### src/rtl/cordic_vec_sched.sv
// Round-robin scheduler sharing one fixed-latency CORDIC vectoring engine.
// Define CORDIC_SCHED_CH0_PRIO_EN to give channel 0 strict priority.
module cordic_vec_sched #(
  parameter int NUM_CH = 4,
  parameter int DW     = 12,
  parameter int LAT    = 14
) (
  input  logic                    clk,
  input  logic                    rst,
  input  logic                    enable_i,
  input  logic [NUM_CH-1:0]       req_valid_i,
  input  logic [NUM_CH*DW-1:0]    req_x_i,
  input  logic [NUM_CH*DW-1:0]    req_y_i,
  output logic [NUM_CH-1:0]       req_ready_o,
  output logic                    cor_valid_o,
  output logic [DW-1:0]           cor_x_o,
  output logic [DW-1:0]           cor_y_o,
  input  logic                    cor_valid_i,
  input  logic [DW-1:0]           cor_z_i,
  output logic [NUM_CH-1:0]       rsp_valid_o,
  output logic [DW-1:0]           rsp_z_o,
  output logic [$clog2(NUM_CH)-1:0] rsp_ch_o,
  output logic                    busy_o,
  output logic                    tag_err_o
);

  localparam int CW = $clog2(NUM_CH);
  localparam int NW = $clog2(LAT + 2);
`ifdef CORDIC_SCHED_CH0_PRIO_EN
  localparam bit PRIO = 1'b1;
`else
  localparam bit PRIO = 1'b0;
`endif

  logic [CW-1:0] ptr;
  logic [CW-1:0] gnt_idx;
  logic [CW-1:0] idx;
  logic          found;
  logic          xfer;
  logic [CW-1:0] iss_ch;
  logic [DW-1:0] sel_x;
  logic [DW-1:0] sel_y;
  logic [LAT-1:0] tag_v;
  logic [CW-1:0]  tag_c [LAT];
  logic          tv;
  logic [CW-1:0] tc;
  logic [NW-1:0] cnt;

  // Channel 0 is skipped by the pointer search when it has priority.
  always_comb begin
    req_ready_o = '0;
    gnt_idx     = '0;
    found       = 1'b0;
    idx         = '0;
    if (enable_i) begin
      if (PRIO && req_valid_i[0]) begin
        req_ready_o[0] = 1'b1;
        found          = 1'b1;
      end
      for (int i = 0; i < NUM_CH; i++) begin
        idx = ptr + CW'(i);
        if (!found && !(PRIO && idx == '0) && req_valid_i[idx]) begin
          req_ready_o[idx] = 1'b1;
          gnt_idx          = idx;
          found            = 1'b1;
        end
      end
    end
  end

  assign xfer  = |(req_valid_i & req_ready_o);
  assign sel_x = req_x_i[int'(gnt_idx)*DW +: DW];
  assign sel_y = req_y_i[int'(gnt_idx)*DW +: DW];

  always_ff @(posedge clk or posedge rst) begin
    if (rst) begin
      ptr         <= '0;
      cor_valid_o <= 1'b0;
      cor_x_o     <= '0;
      cor_y_o     <= '0;
      iss_ch      <= '0;
    end else begin
      cor_valid_o <= xfer;
      if (xfer) begin
        cor_x_o <= sel_x;
        cor_y_o <= sel_y;
        iss_ch  <= gnt_idx;
        if (!(PRIO && gnt_idx == '0)) ptr <= gnt_idx + 1'b1;
      end
    end
  end

  // Tags enter from the registered issue so the tail lines up with cor_valid_i.
  always_ff @(posedge clk or posedge rst) begin
    if (rst) begin
      tag_v <= '0;
    end else begin
      tag_v[0] <= cor_valid_o;
      for (int i = 1; i < LAT; i++) tag_v[i] <= tag_v[i-1];
    end
  end

  always_ff @(posedge clk) begin
    tag_c[0] <= iss_ch;
    for (int i = 1; i < LAT; i++) tag_c[i] <= tag_c[i-1];
  end

  assign tv = tag_v[LAT-1];
  assign tc = tag_c[LAT-1];

  always_ff @(posedge clk or posedge rst) begin
    if (rst) begin
      rsp_valid_o <= '0;
      rsp_z_o     <= '0;
      rsp_ch_o    <= '0;
      tag_err_o   <= 1'b0;
    end else begin
      rsp_valid_o <= '0;
      tag_err_o   <= tv ^ cor_valid_i;
      if (tv && cor_valid_i) begin
        rsp_valid_o <= NUM_CH'(1) << tc;
        rsp_z_o     <= cor_z_i;
        rsp_ch_o    <= tc;
      end
    end
  end

  always_ff @(posedge clk or posedge rst) begin
    if (rst) begin
      cnt <= '0;
    end else if (xfer && !tv) begin
      cnt <= cnt + 1'b1;
    end else if (!xfer && tv) begin
      cnt <= cnt - 1'b1;
    end
  end

  assign busy_o = (cnt != '0);

endmodule

### config.mk
export PLATFORM = asap7
export DESIGN_NAME = cordic_vec_sched
export DESIGN_NICKNAME = d
export VERILOG_FILES = /design/src/rtl/cordic_vec_sched.sv
export SDC_FILE = /design/constraint.sdc
export NUM_CORES = 1
export LEC_CHECK = 0
export BUFFER_PORTS_ARGS = -buffer_cell BUFx2_ASAP7_75t_R
export CAP_MARGIN = 0
export CORE_MARGIN = 1
export CORE_UTILIZATION = 40
export CORNER = TC
export CTS_BUF_LIST = BUFx16f_ASAP7_75t_R
export DETAILED_ROUTE_END_ITERATION = 16
export GPL_ROUTABILITY_DRIVEN = 0
export MAX_ROUTING_LAYER = M5
export PLACE_DENSITY = 0.67
export SYNTH_ARGS = -nofsm -noshare
export SYNTH_HDL_FRONTEND = slang
export SYNTH_SLANG_ARGS = --single-unit
### constraint.sdc
# times in ps, capacitances in fF
create_clock -name clk -period 1230 [get_ports clk]
set_clock_uncertainty 20 [all_clocks]
set_input_delay 123 -clock clk [delete_from_list [all_inputs] [get_ports clk]]
set_output_delay 123 -clock clk [all_outputs]
set_load 5 [all_outputs]
Yosys cells after proc, flatten, opt, wreduce, memory -nomap -nowiden
Memories as Yosys holds them, arrays and structs flattened.
Index checks and enable logic that the tools add are counted.
{ "totals": {"elab_cells": 91, "mem_bits_rw": 28, "output_inout_bits": 49, "mem_count": 1, "reg_bits": 66} }
{ "mem_list": {"columns": ["memory", "words", "word_bits", "rd", "rd_clocked_by_memory_dff", "write_ports", "line_no", "text"], "rows": [
  ["tag_c", 14, 2, 14, 0, 14, "44", "logic [CW-1:0] tag_c [LAT];"]
]} }
{ "op_classes": {"n_mul": 1, "addsub": 6, "n_reduce_logical": 18, "bitwise_logic": 5, "order_cmp": 8, "n_mux": 38, "n_shift": 3} }
{ "ops": {"columns": ["op", "count"], "rows": [
  ["$shiftx A48 B32 Y12", 1],
  ["$shiftx A48 B7 Y12", 1],
  ["$mux W4", 11],
  ["$mux W1", 14],
  ["$lt A2 B3 Y1 const B", 4],
  ["$or A4 B4 Y4", 3],
  ["$logic_and A1 B1 Y1", 10],
  ["$mux W2", 5],
  ["$bmux W1 S2", 4],
  ["$demux W1 S2", 4],
  ["$ge A2 B1 Y1 const B", 4],
  ["$logic_not A1 Y1", 5],
  ["$add A2 B1 Y2 const B", 2],
  ["$add A2 B2 Y2 const B", 2],
  ["$add A4 B1 Y4 const B", 1],
  ["$and A4 B4 Y4", 1],
  ["$mul A2 B2 Y4 const B", 1],
  ["$reduce_bool A4 Y1", 1],
  ["$reduce_or A4 Y1", 1],
  ["$shl A1 B2 Y4 const A", 1],
  ["$sub A4 B1 Y4 const B", 1],
  ["$reduce_bool A2 Y1", 1],
  ["$xor A1 B1 Y1", 1]
]} }

Longest topological paths before layout
Gate-level depths: netlist (run 1).
{ "logic_depth": {"word_depth": 22, "mapped_depth": 12, "ltp_nobuf": 10} }

Worst setup path after synthesis (run 1)
No wires, ideal clock.
{ "synth_timing": {"path_type": "input to register", "start": "input port req_valid_i[1]", "end": "register cnt[2]", "setup_slack_ps": 772.9, "cell_stages": 12, "arrival_time_ps": 428.5, "path_buffers": 2, "cell_sequence": "INVx2 > OA211x2 > OA22x2 > OAI21x1 > INVx2 > BUFx3 > BUFx3 > AND2x2 > FAx1 > OA211x2 > AO22x1 > XNOR2x2"} }
{ "synth_via": {"elab_chain_cells": 21, "elab_cells_between_ends": 38, "cone_classes": "mux (23); bitwise (4); reduce/logical (11)"} }
{ "synth_rtl": {"columns": ["item", "line_no", "text"], "rows": [
  ["start, declared", "11", "input logic [NUM_CH-1:0] req_valid_i,"],
  ["$bmux W1 S2", "62", "if (!found && !(PRIO && idx == '0) && req_valid_i[idx]) begin"],
  ["$mux W1 (implied by the code)", "62", null],
  ["$mux W1", "62", null],
  ["$mux W1", "55", "if (enable_i) begin"],
  ["$logic_not A1 Y1", "62", null],
  ["$logic_and A1 B1 Y1", "62", null],
  ["$mux W1", "62", null],
  ["$mux W1", "55", null],
  ["(+6 left out)", null, null],
  ["$mux W4", "62", null],
  ["$mux W4", "55", null],
  ["$and A4 B4 Y4 (*)", "71", "assign xfer = |(req_valid_i & req_ready_o);"],
  ["$reduce_or A4 Y1 (*)", "71", null],
  ["named net xfer", "39", "logic xfer;"],
  ["$logic_not A1 Y1", "133", "end else if (!xfer && tv) begin"],
  ["$logic_and A1 B1 Y1", "133", null],
  ["$reduce_bool A2 Y1 (no source line)", null, null],
  ["end signal, assigned", "132", "cnt <= cnt + 1'b1;"],
  ["end signal, assigned", "134", "cnt <= cnt - 1'b1;"],
  ["end, declared", "47", "logic [NW-1:0] cnt;"]
]} }
The timed path passes the listed nets; every way through them passes the cells marked *. The select of a mux whose other input is x is not followed.
A chain may end at the register's enable or synchronous reset.

Worst setup path after layout (run 1)
{ "layout_timing": {"start": "input port req_valid_i[1]", "end": "register cnt[2]"} }
{ "layout_via": {"elab_chain_cells": 21, "elab_cells_between_ends": 38, "cone_classes": "mux (23); bitwise (4); reduce/logical (11)"} }
{ "layout_rtl": {"columns": ["item", "line_no"], "rows": [
  ["$bmux W1 S2", "62"],
  ["$mux W1 (implied by the code)", "62"],
  ["$mux W1", "62"],
  ["$mux W1", "55"],
  ["$logic_not A1 Y1", "62"],
  ["$logic_and A1 B1 Y1", "62"],
  ["$mux W1", "62"],
  ["$mux W1", "55"],
  ["(+5 left out)", null],
  ["$logic_and A1 B1 Y1", "62"],
  ["$mux W4", "62"],
  ["$mux W4", "55"],
  ["$and A4 B4 Y4 (*)", "71"],
  ["$reduce_or A4 Y1 (*)", "71"],
  ["$logic_not A1 Y1", "133"],
  ["$logic_and A1 B1 Y1", "133"],
  ["$reduce_bool A2 Y1 (no source line)", null]
]} }
Mark *: on every way between the ends. The rest lies on a longest branch, timed or not. The select of a mux whose other input is x is not followed.

==> results of run 1 <==
critical path, delay by kind of cell:
| family | cells | cell delay [ps] |
|---|---|---|
| compound gates | 5 | 342 |
| buf+inv | 3 | 139 |
| fa+ha+maj | 1 | 29 |
| xor+xnor | 1 | 25 |
| simple gates | 1 | 50 |
layer usage:
metal	track usage [%]	share of wire [%]
M2	17.1	35
M3	16.5	48
M4	3.07	9.7
M5	3.93	7.0
M6	-	0
M7	-	0
area by class of cell:
| class | count | area (sq um) |
|---|---|---|
| Clock inverter | 6 | 0.423 |
| Tie cell | 66 | 2.89 |
| Sequential cell | 94 | 33.2 |
| Fill cell | 820 | 73.8 |
| Inverter | 99 | 4.40 |
| Multi-Input combinational cell | 200 | 22.3 |
| Clock buffer | 10 | 3.21 |
| Tap cell | 92 | 2.68 |
| Timing Repair Buffer | 165 | 12.0 |
metrics by stage:
stage                     cells  total power (W)  util (%)  cell area, sq um  setup slack [ps]
after detailed placement    716         0.000348      50.0              77.5               472
final                       732         0.000438      52.4              81.2               517
after global placement      716         0.000345      50.0              77.5               486
after global routing        732         0.000452      52.4              81.2               498
after CTS                   732         0.000440      52.4              81.2               519
after floorplan             492         0.000312         -              65.4               773
cell families after synthesis:
family                   count (synthesis)  synth area share [%]
other                                    1                0.0699
flip-flops                              94                  53.0
XOR/XNOR                                 5                  1.28
AO/OA/AOI/OAI                          121                  22.9
buffers and inverters                  132                  11.2
adder cells (fa/ha/maj)                  1                 0.326
AND/OR/NAND/NOR                         73                  11.2
cell usage after synthesis:
master       instances
INVx3                1
TIEHIx1              1
FAx1                 1
OA21x2              14
BUFx6f               2
NAND2x1              3
AO221x1             24
OA22x2              26
XNOR2x2              5
DFFHQNx1            28
OA211x2              5
OAI22x1              2
AOI22x1              3
BUFx3                5
AND4x1              26
OAI21x1              2
AND3x1              35
BUFx2               26
AND2x2               4
NOR3x2               1
AO21x1              42
DFFASRHQNx1         66
INVx1               96
OR4x1                2
INVx2                2
OR3x1                1
AO22x1               3
NOR2x1               1
where the power goes:
group / internal [W] / total (W) / switching (W)
clock: 0.0000574 / 0.0000931 / 0.0000357
sequential: 0.000150 / 0.000166 / 0.0000158
combinational: 0.0000739 / 0.000179 / 0.000105
state kept, by name, summed over array words and instances, names as in the netlist:
| register | flops |
|---|---|
| cor_valid_o | 1 |
| cnt | 4 |
| tag_err_o | 1 |
| tag_c | 28 |
| cor_y_o | 12 |
| rsp_valid_o | 4 |
| tag_v | 14 |
| rsp_ch_o | 2 |
| rsp_z_o | 12 |
| cor_x_o | 12 |
| iss_ch | 2 |
| ptr | 2 |
worst paths after layout:
check / to / cells past startpoint / slack [ps] / start
worst max-delay path: cnt[2] / 11 / 517 / req_valid_i[1]
worst min-delay path: tag_c[0][14] / 1 / 19 / tag_c[0][12]
worst max register to register: cnt[2] / 9 / 550 / ptr[0]
worst min register to register: tag_c[0][14] / 1 / 19 / tag_c[0][12]
max in group asynchronous: cor_y_o[2] / 3 / 1026 / rst
min in group asynchronous: tag_v[12] / 3 / 111 / rst
==> results.toml, run 1 <==
[outcome]
status = "completed"

[clocking]
cts_tree = "built"
cts_root_buf = "BUFx16f"
cts_sinks = 94
cts_resized = 0
clk_pin_slew_ps = 12
cts_inserted_buffers = 9
clk_latency_ps = 48
post-cts-setup-buffers = 0
max-clock-path-buffers = 2
htreeDepth = 3
holdBufCountCts = 0

[sta]
tightest_slew_ps = 247
finalCriticalPeriod_ps = 713
fmax_mhz = 1400
setup_violations = 0
drv_slew = 0
hold_ws_ps = 19.0
period_share_pct = 58.0
grt_setup_unrepaired = "no"
hold_viol_final = 0
setup_tns_ps = 0
slew_headroom_pct = 22.9

[critical_path]
end_kind = "flop"
cp-start-kind = "primary input"
critPathKind = "primary input to flop"
crit_slowest_cell = "OAI21x1"
crit_required_ps = 1236
path_max_fanout = 56
slowest_delay_ps = 155
crit_arrival_ps = 719
crit_path_cell_trace = "BUFx2 -> INVx2 -> OA211x2 -> OA22x2 -> OAI21x1 -> INVx2 -> AND2x2 -> FAx1 -> OA211x2 -> AO22x1 -> XNOR2x2"

[routing]
dr_wl_m4_um = 137
avgViaCountPerCell = 6.51
routedWlPerCell_um = 1.93
routed_wl_um = 1420
initialDrtViolationCount = 160
num_vias = 4764
drc = 0
dr_wl_m3_um = 681
drt-pass1-iter-count = 4
ant_nets = 0
m2_length_um = 496

[global_routing]
grt_pass1_wl_um = 2240
grt_pass1_vias = 4642
grt_usage_pct = 10.8
grt_max_degree = 67
grt_overflow = 0

[power_and_ir_drop]
vdd_drop_max_mv = 1.55
p_per_area_nw_per_um2 = 5400
p_leak_nw = 55.2

[placement]
hpwl_um = 1070
numPortBuffers = 164

[die]
fp.dieW_um = 14.5
die-area_sq_um = 210
start_util_pct = 40.4
num_rows = 46
io_pins = 165
coreArea_sq_um = 155
die_y_um = 14.5

[synthesis]
synth.distinct_cells = 28
yosys-top-cells-area = "DFFASRHQNx1 40%, DFFHQNx1 13%, INVx1 6.7%"
ys_ff_latch = 94
ys_seq_area_share_pct = 53.0
synth_top_area_share_pct = 40.0
synth_area_sq_um = 62.6
syn_area_per_cell_sq_um = 0.147
yosysTopAreaCell = "DFFASRHQNx1"
netlist_instances = 427
synth-warning-count = 2

[worst_hold_path]
hold_path.class = "flop to flop"

[layout]
drive_above_1_share_pct = 37.3
antennaDiodeCount = 0
final_common_cell = "BUFx2"
area_growth_pct = 29.7
finalNetCount = 752
final_cell_mix = "164 x BUFx2, 96 x INVx1, 66 x DFFASRHQNx1, 66 x TIEHIx1, 42 x AO21x1"

[run]
cap_violations = 0
Note: power is estimated with default switching activity, not from simulation.
==> run 2, diff against run 1 <==
clock period = 720 ps   (was 1230 ps; I/O delays follow)
==> run 2 against run 1 <==
Compared with the run above: sequential share of layout area down 0.61 points; final area up 1.5%; core utilization up 0.80 points; clock-buffer cell count down 1; die area unchanged; critical path type is now flop to primary output; critical endpoint is now req_ready_o[1]; highest routed layer unchanged.
==> results.toml, run 2 (synthesis results as in run 1) <==
[die]
num_rows = 46
io_pins = 165
coreArea_sq_um = 155
fp.dieW_um = 14.5
start_util_pct = 40.4
die_y_um = 14.5
die-area_sq_um = 210

[clocking]
cts_tree = "built"
holdBufCountCts = 0
cts_resized = 0
cts_inserted_buffers = 9
clk_pin_slew_ps = 13
post-cts-setup-buffers = 0
htreeDepth = 3
clk_latency_ps = 48
max-clock-path-buffers = 2
cts_root_buf = "BUFx16f"
cts_sinks = 94

[routing]
drc = 0
drt-pass1-iter-count = 2
dr_wl_m4_um = 138
routed_wl_um = 1430
num_vias = 4876
avgViaCountPerCell = 6.64
routedWlPerCell_um = 1.95
initialDrtViolationCount = 93
m2_length_um = 505
ant_nets = 0
dr_wl_m3_um = 691

[critical_path]
worstReg2RegEnd = "cor_y_o[0]"
worstRegToRegCells = 6
critPathKind = "flop to primary output"
cp-start-kind = "flop"
end_kind = "primary output"
path_max_fanout = 26
r2r_slack_ps = 276
timing.rr.start = "ptr[0]"
crit_required_ps = 628
crit_arrival_ps = 436

[global_routing]
grt_overflow = 0
grt_pass1_wl_um = 2250
grt_max_degree = 67
grt_pass1_vias = 4551
grt_usage_pct = 10.8

[sta]
grt_setup_unrepaired = "no"
finalCriticalPeriod_ps = 528
drv_slew = 0
layout_setup_ws_ps = 192
fmax_mhz = 1900
slew_headroom_pct = 27.2
setup_violations = 0
tightest_slew_ps = 233
setup_tns_ps = 0
hold_viol_final = 0
period_share_pct = 73.3

[worst_hold_path]
hp-start = "tag_c[0][12]"
hold_path.class = "flop to flop"
hold_path_end = "tag_c[0][14]"
hold_depth = 1

[layout]
largest_register_ffs = 28
antennaDiodeCount = 0
reg_top3 = "tag_c (28), tag_v (14)"
fillers = 821
final_cell_mix = "164 x BUFx2, 95 x INVx1, 66 x DFFASRHQNx1, 66 x TIEHIx1, 42 x AO21x1"
fin_util_pct = 53.2
area_growth_pct = 31.7
drive_above_1_share_pct = 37.7
finalNetCount = 754
final_common_cell = "BUFx2"
largest_register = "tag_c"
stdcell_count = 734

[power_and_ir_drop]
p_int_w = 0.000475
vdd_drop_max_mv = 2.30
swShare_pct = 36.7
clockPowerShare_pct = 21.6
p_leak_nw = 55.4
p_switching_w = 0.000276
p_comb_share_pct = 40.7
power_w = 0.000751
p_seq_share_pct = 37.7
p_per_area_nw_per_um2 = 9120

[placement]
placedCellCount = 718
numPortBuffers = 164
hpwl_um = 1050
post-place-ws_ps = 239

[outcome]
status = "completed"

[run]
cap_violations = 0
==> run 2: changes by cell type in the layout (fill, tap and decap cells not counted), sizes merged <==
| cell | before | now |
|---|---|---|
| BUF | 175 | 176 |
| INV | 105 | 101 |
| CKINVDC | 0 | 5 |
==> run 2: worst max path at each step <==
| stage | start | to | slack, ps | cells past startpoint |
|---|---|---|---|---|
| 6_report | ptr[0] | req_ready_o[1] | 192 | 5 |
| 3_5_place_dp | enable_i | cnt[2] | 239 | 8 |
| 4_1_cts | ptr[0] | req_ready_o[1] | 200 | 5 |
| 5_1_grt | ptr[0] | req_ready_o[1] | 180 | 5 |
| 2_1_floorplan | ptr[0] | cnt[2] | 308 | 12 |
| 3_3_place_gp | enable_i | cnt[2] | 247 | 8 |
==> run 2: cell type report <==
cell class | count | area [sq um] | share of cell area, %
inverter | 99 | 4.40 | 5.34
sequential | 94 | 33.2 | 40.3
clock inverter | 7 | 1.81 | 2.19
multi-input combinational | 200 | 22.3 | 27.1
tap | 92 | 2.68 | 3.26
clock buffer | 9 | 2.89 | 3.50
timing repair buffer | 167 | 12.2 | 14.8
tie | 66 | 2.89 | 3.50
==> run 2: critical path, cell delays in order (launching register included) <==
cell and delay, ps:
DFFASRHQNx1 78, NAND2x1 20, OA211x2 43, OAI22x1 95, NOR3x2 86, BUFx2 53
==> run 2: power groups by stage <==
stage               sequential, W  combinational (W)  clock, W
floorplan                0.000283           0.000249         0
global placement         0.000286           0.000302         0
detailed placement       0.000287           0.000306         0
CTS                      0.000284           0.000307  0.000164
global route             0.000287           0.000320  0.000169
finish                   0.000283           0.000306  0.000162
==> run 2: routing by layer <==
layer	share of wire [%]	track usage, %	up-vias
M4	9.7	3.28	114
M2	35	17.4	2587
M1	-	-	1803
M5	6.5	3.99	0
M7	0	-	-
M6	0	-	0
M3	48	16.2	372
==> run 2: metrics by stage <==
step	hold WS (ps)	area (sq um)
6_report	19.7	82.4
5_1_grt	20.9	82.4
4_1_cts	20.4	82.4
3_5_place_dp	22.7	77.7
3_3_place_gp	22.7	77.7
2_1_floorplan	22.4	65.4
==> run 3, diff against run 2 <==
PLACE_DENSITY = 0.7   (was 0.67)
clock period = 445 ps   (was 720 ps; I/O delays follow)
==> run 3 against run 2 <==
Compared with the run above: via count fell by 0.57%; die area did not move; largest power group unchanged; worst setup slack got worse by 160 ps; highest routed layer unchanged; critical path type unchanged.
==> results.toml, run 3 (synthesis results as in run 1) <==
[sta]
drv_slew = 0
setup_violations = 0
setup_tns_ps = 0
fmax_mhz = 2420
period_share_pct = 92.9
finalCriticalPeriod_ps = 413
hold_viol_final = 0
grt_setup_unrepaired = "no"
layout_setup_ws_ps = 31.6
tightest_slew_ps = 149
slew_headroom_pct = 53.3

[die]
fp.dieW_um = 14.5
die_y_um = 14.5
coreArea_sq_um = 155
io_pins = 165
num_rows = 46
die-area_sq_um = 210
start_util_pct = 40.4

[power_and_ir_drop]
clockPowerShare_pct = 21.2
p_leak_nw = 56.9
p_per_area_nw_per_um2 = 14800
vdd_drop_max_mv = 3.67
p_switching_w = 0.000437
swShare_pct = 35.7
p_seq_share_pct = 37.5
p_int_w = 0.000786
p_comb_share_pct = 41.3

[layout]
area_growth_pct = 32.0
final_common_cell = "BUFx2"
final_cell_mix = "171 x BUFx2, 96 x INVx1, 66 x DFFASRHQNx1, 66 x TIEHIx1, 42 x AO21x1"
antennaDiodeCount = 0
reg_top3 = "tag_c (28), tag_v (14)"
largest_register = "tag_c"
drive_above_1_share_pct = 39.0
largest_register_ffs = 28
finalNetCount = 769
fillers = 804

[clocking]
post-cts-setup-buffers = 0
cts_tree = "built"
clk_latency_ps = 48
htreeDepth = 3
cts_root_buf = "BUFx16f"
cts_sinks = 94
max-clock-path-buffers = 2
cts_inserted_buffers = 9
clk_pin_slew_ps = 12

[global_routing]
grt_pass1_wl_um = 2310
grt_overflow = 0
grt_pass1_vias = 4775
grt_max_degree = 51
grt_usage_pct = 11.2

[placement]
numPortBuffers = 164
hpwl_um = 1120
post-place-ws_ps = 47.9

[critical_path]
timing.rr.start = "ptr[0]"
cp-startpoint = "ptr[0]"
cp-start-kind = "flop"
path_max_fanout = 26
crit_required_ps = 381
crit_path_cell_trace = "NAND2x1 -> OA211x2 -> OAI22x1 -> NOR3x2 -> BUFx2"
crit_slowest_cell = "DFFASRHQNx1"
critPathKind = "flop to primary output"
slowest_delay_ps = 78
crit_arrival_ps = 349
end_kind = "primary output"

[routing]
dr_wl_m4_um = 150
m2_length_um = 503
top_layer = "M5"
avgViaCountPerCell = 6.47
initialDrtViolationCount = 134
num_vias = 4848
routedWlPerCell_um = 1.93
drt-pass1-iter-count = 6
drc = 0
dr_wl_m3_um = 677
routed_wl_um = 1450
ant_nets = 0

[outcome]
status = "completed"

[run]
cap_violations = 0

[worst_hold_path]
hp-start = "cor_z_i[5]"
hold_path.class = "primary input to flop"
-- run 3: changes by cell type in the layout (fill, tap and decap cells not counted) --
cell / delta
BUFx16f: +1
BUFx2: +7
BUFx3: +7
BUFx6f: +1
CKINVDCx5p33: -3
CKINVDCx6p67: -2
INVx1: +1
INVx2: +2
INVx4: -1
INVx5: +1
INVx6: +1
-- run 3: worst max-delay path: cells and delay by family, from the launching register on --
kind	cells	cell delay, ps
flops	1	78
compound gates	2	90
buf+inv	1	47
simple gates	2	82
-- run 3: per-stage QoR --
| step | power [W] | instance area (sq um) | hold slack [ps] | std cells | util [%] |
|---|---|---|---|---|---|
| CTS | 0.00123 | 82.6 | 0.0173 | 748 | 53.3 |
| floorplan | 0.000861 | 65.4 | 22.4 | 492 | - |
| global placement | 0.000963 | 78.5 | 22.4 | 726 | 50.6 |
| detailed placement | 0.000969 | 78.5 | 22.7 | 726 | 50.6 |
| global route | 0.00126 | 82.6 | 0.460 | 749 | 53.3 |
| finish | 0.00122 | 82.6 | 2.03 | 749 | 53.3 |
-- run 3: cell type report --
cell class | count | area, sq um | area share, %
multi-input combinational | 200 | 22.3 | 27.0
timing repair buffer | 182 | 13.5 | 16.3
tap | 92 | 2.68 | 3.25
inverter | 99 | 4.40 | 5.33
clock buffer | 10 | 3.21 | 3.88
tie | 66 | 2.89 | 3.49
sequential | 94 | 33.2 | 40.2
clock inverter | 6 | 0.437 | 0.529
-- run 3: power by group through the flow --
stage	Sequential, W	Combinational, W	Clock [W]
6_report	0.000459	0.000505	0.000259
4_1_cts	0.000460	0.000507	0.000262
3_3_place_gp	0.000464	0.000499	0
3_5_place_dp	0.000465	0.000505	0
5_1_grt	0.000465	0.000528	0.000270
2_1_floorplan	0.000458	0.000404	0
-- run 3: timing repair --
item | CTS | global route
hold buffers | 6 | 1
endpoints found under the hold margin | 21 | 1
resized for setup | 0 | 0
-- run 3: path summary, 6_finish.rpt --
kind / to / slack, ps / cells past startpoint
worst max-delay path: req_ready_o[1] / 32 / 5
worst min-delay path: rsp_z_o[5] / 2 / 2
worst max register to register: cnt[2] / 43 / 10
worst min register to register: tag_c[1][5] / 19 / 1
max in group asynchronous: tag_v[3] / 282 / 4
min in group asynchronous: cor_x_o[1] / 9 / 3
-- run 3: layer usage --
layer,vias up,track usage [%]
M3,380,16.7
M7,-,-
M6,0,-
M1,1833,-
M2,2526,17.8
M4,109,2.94
M5,0,5.06
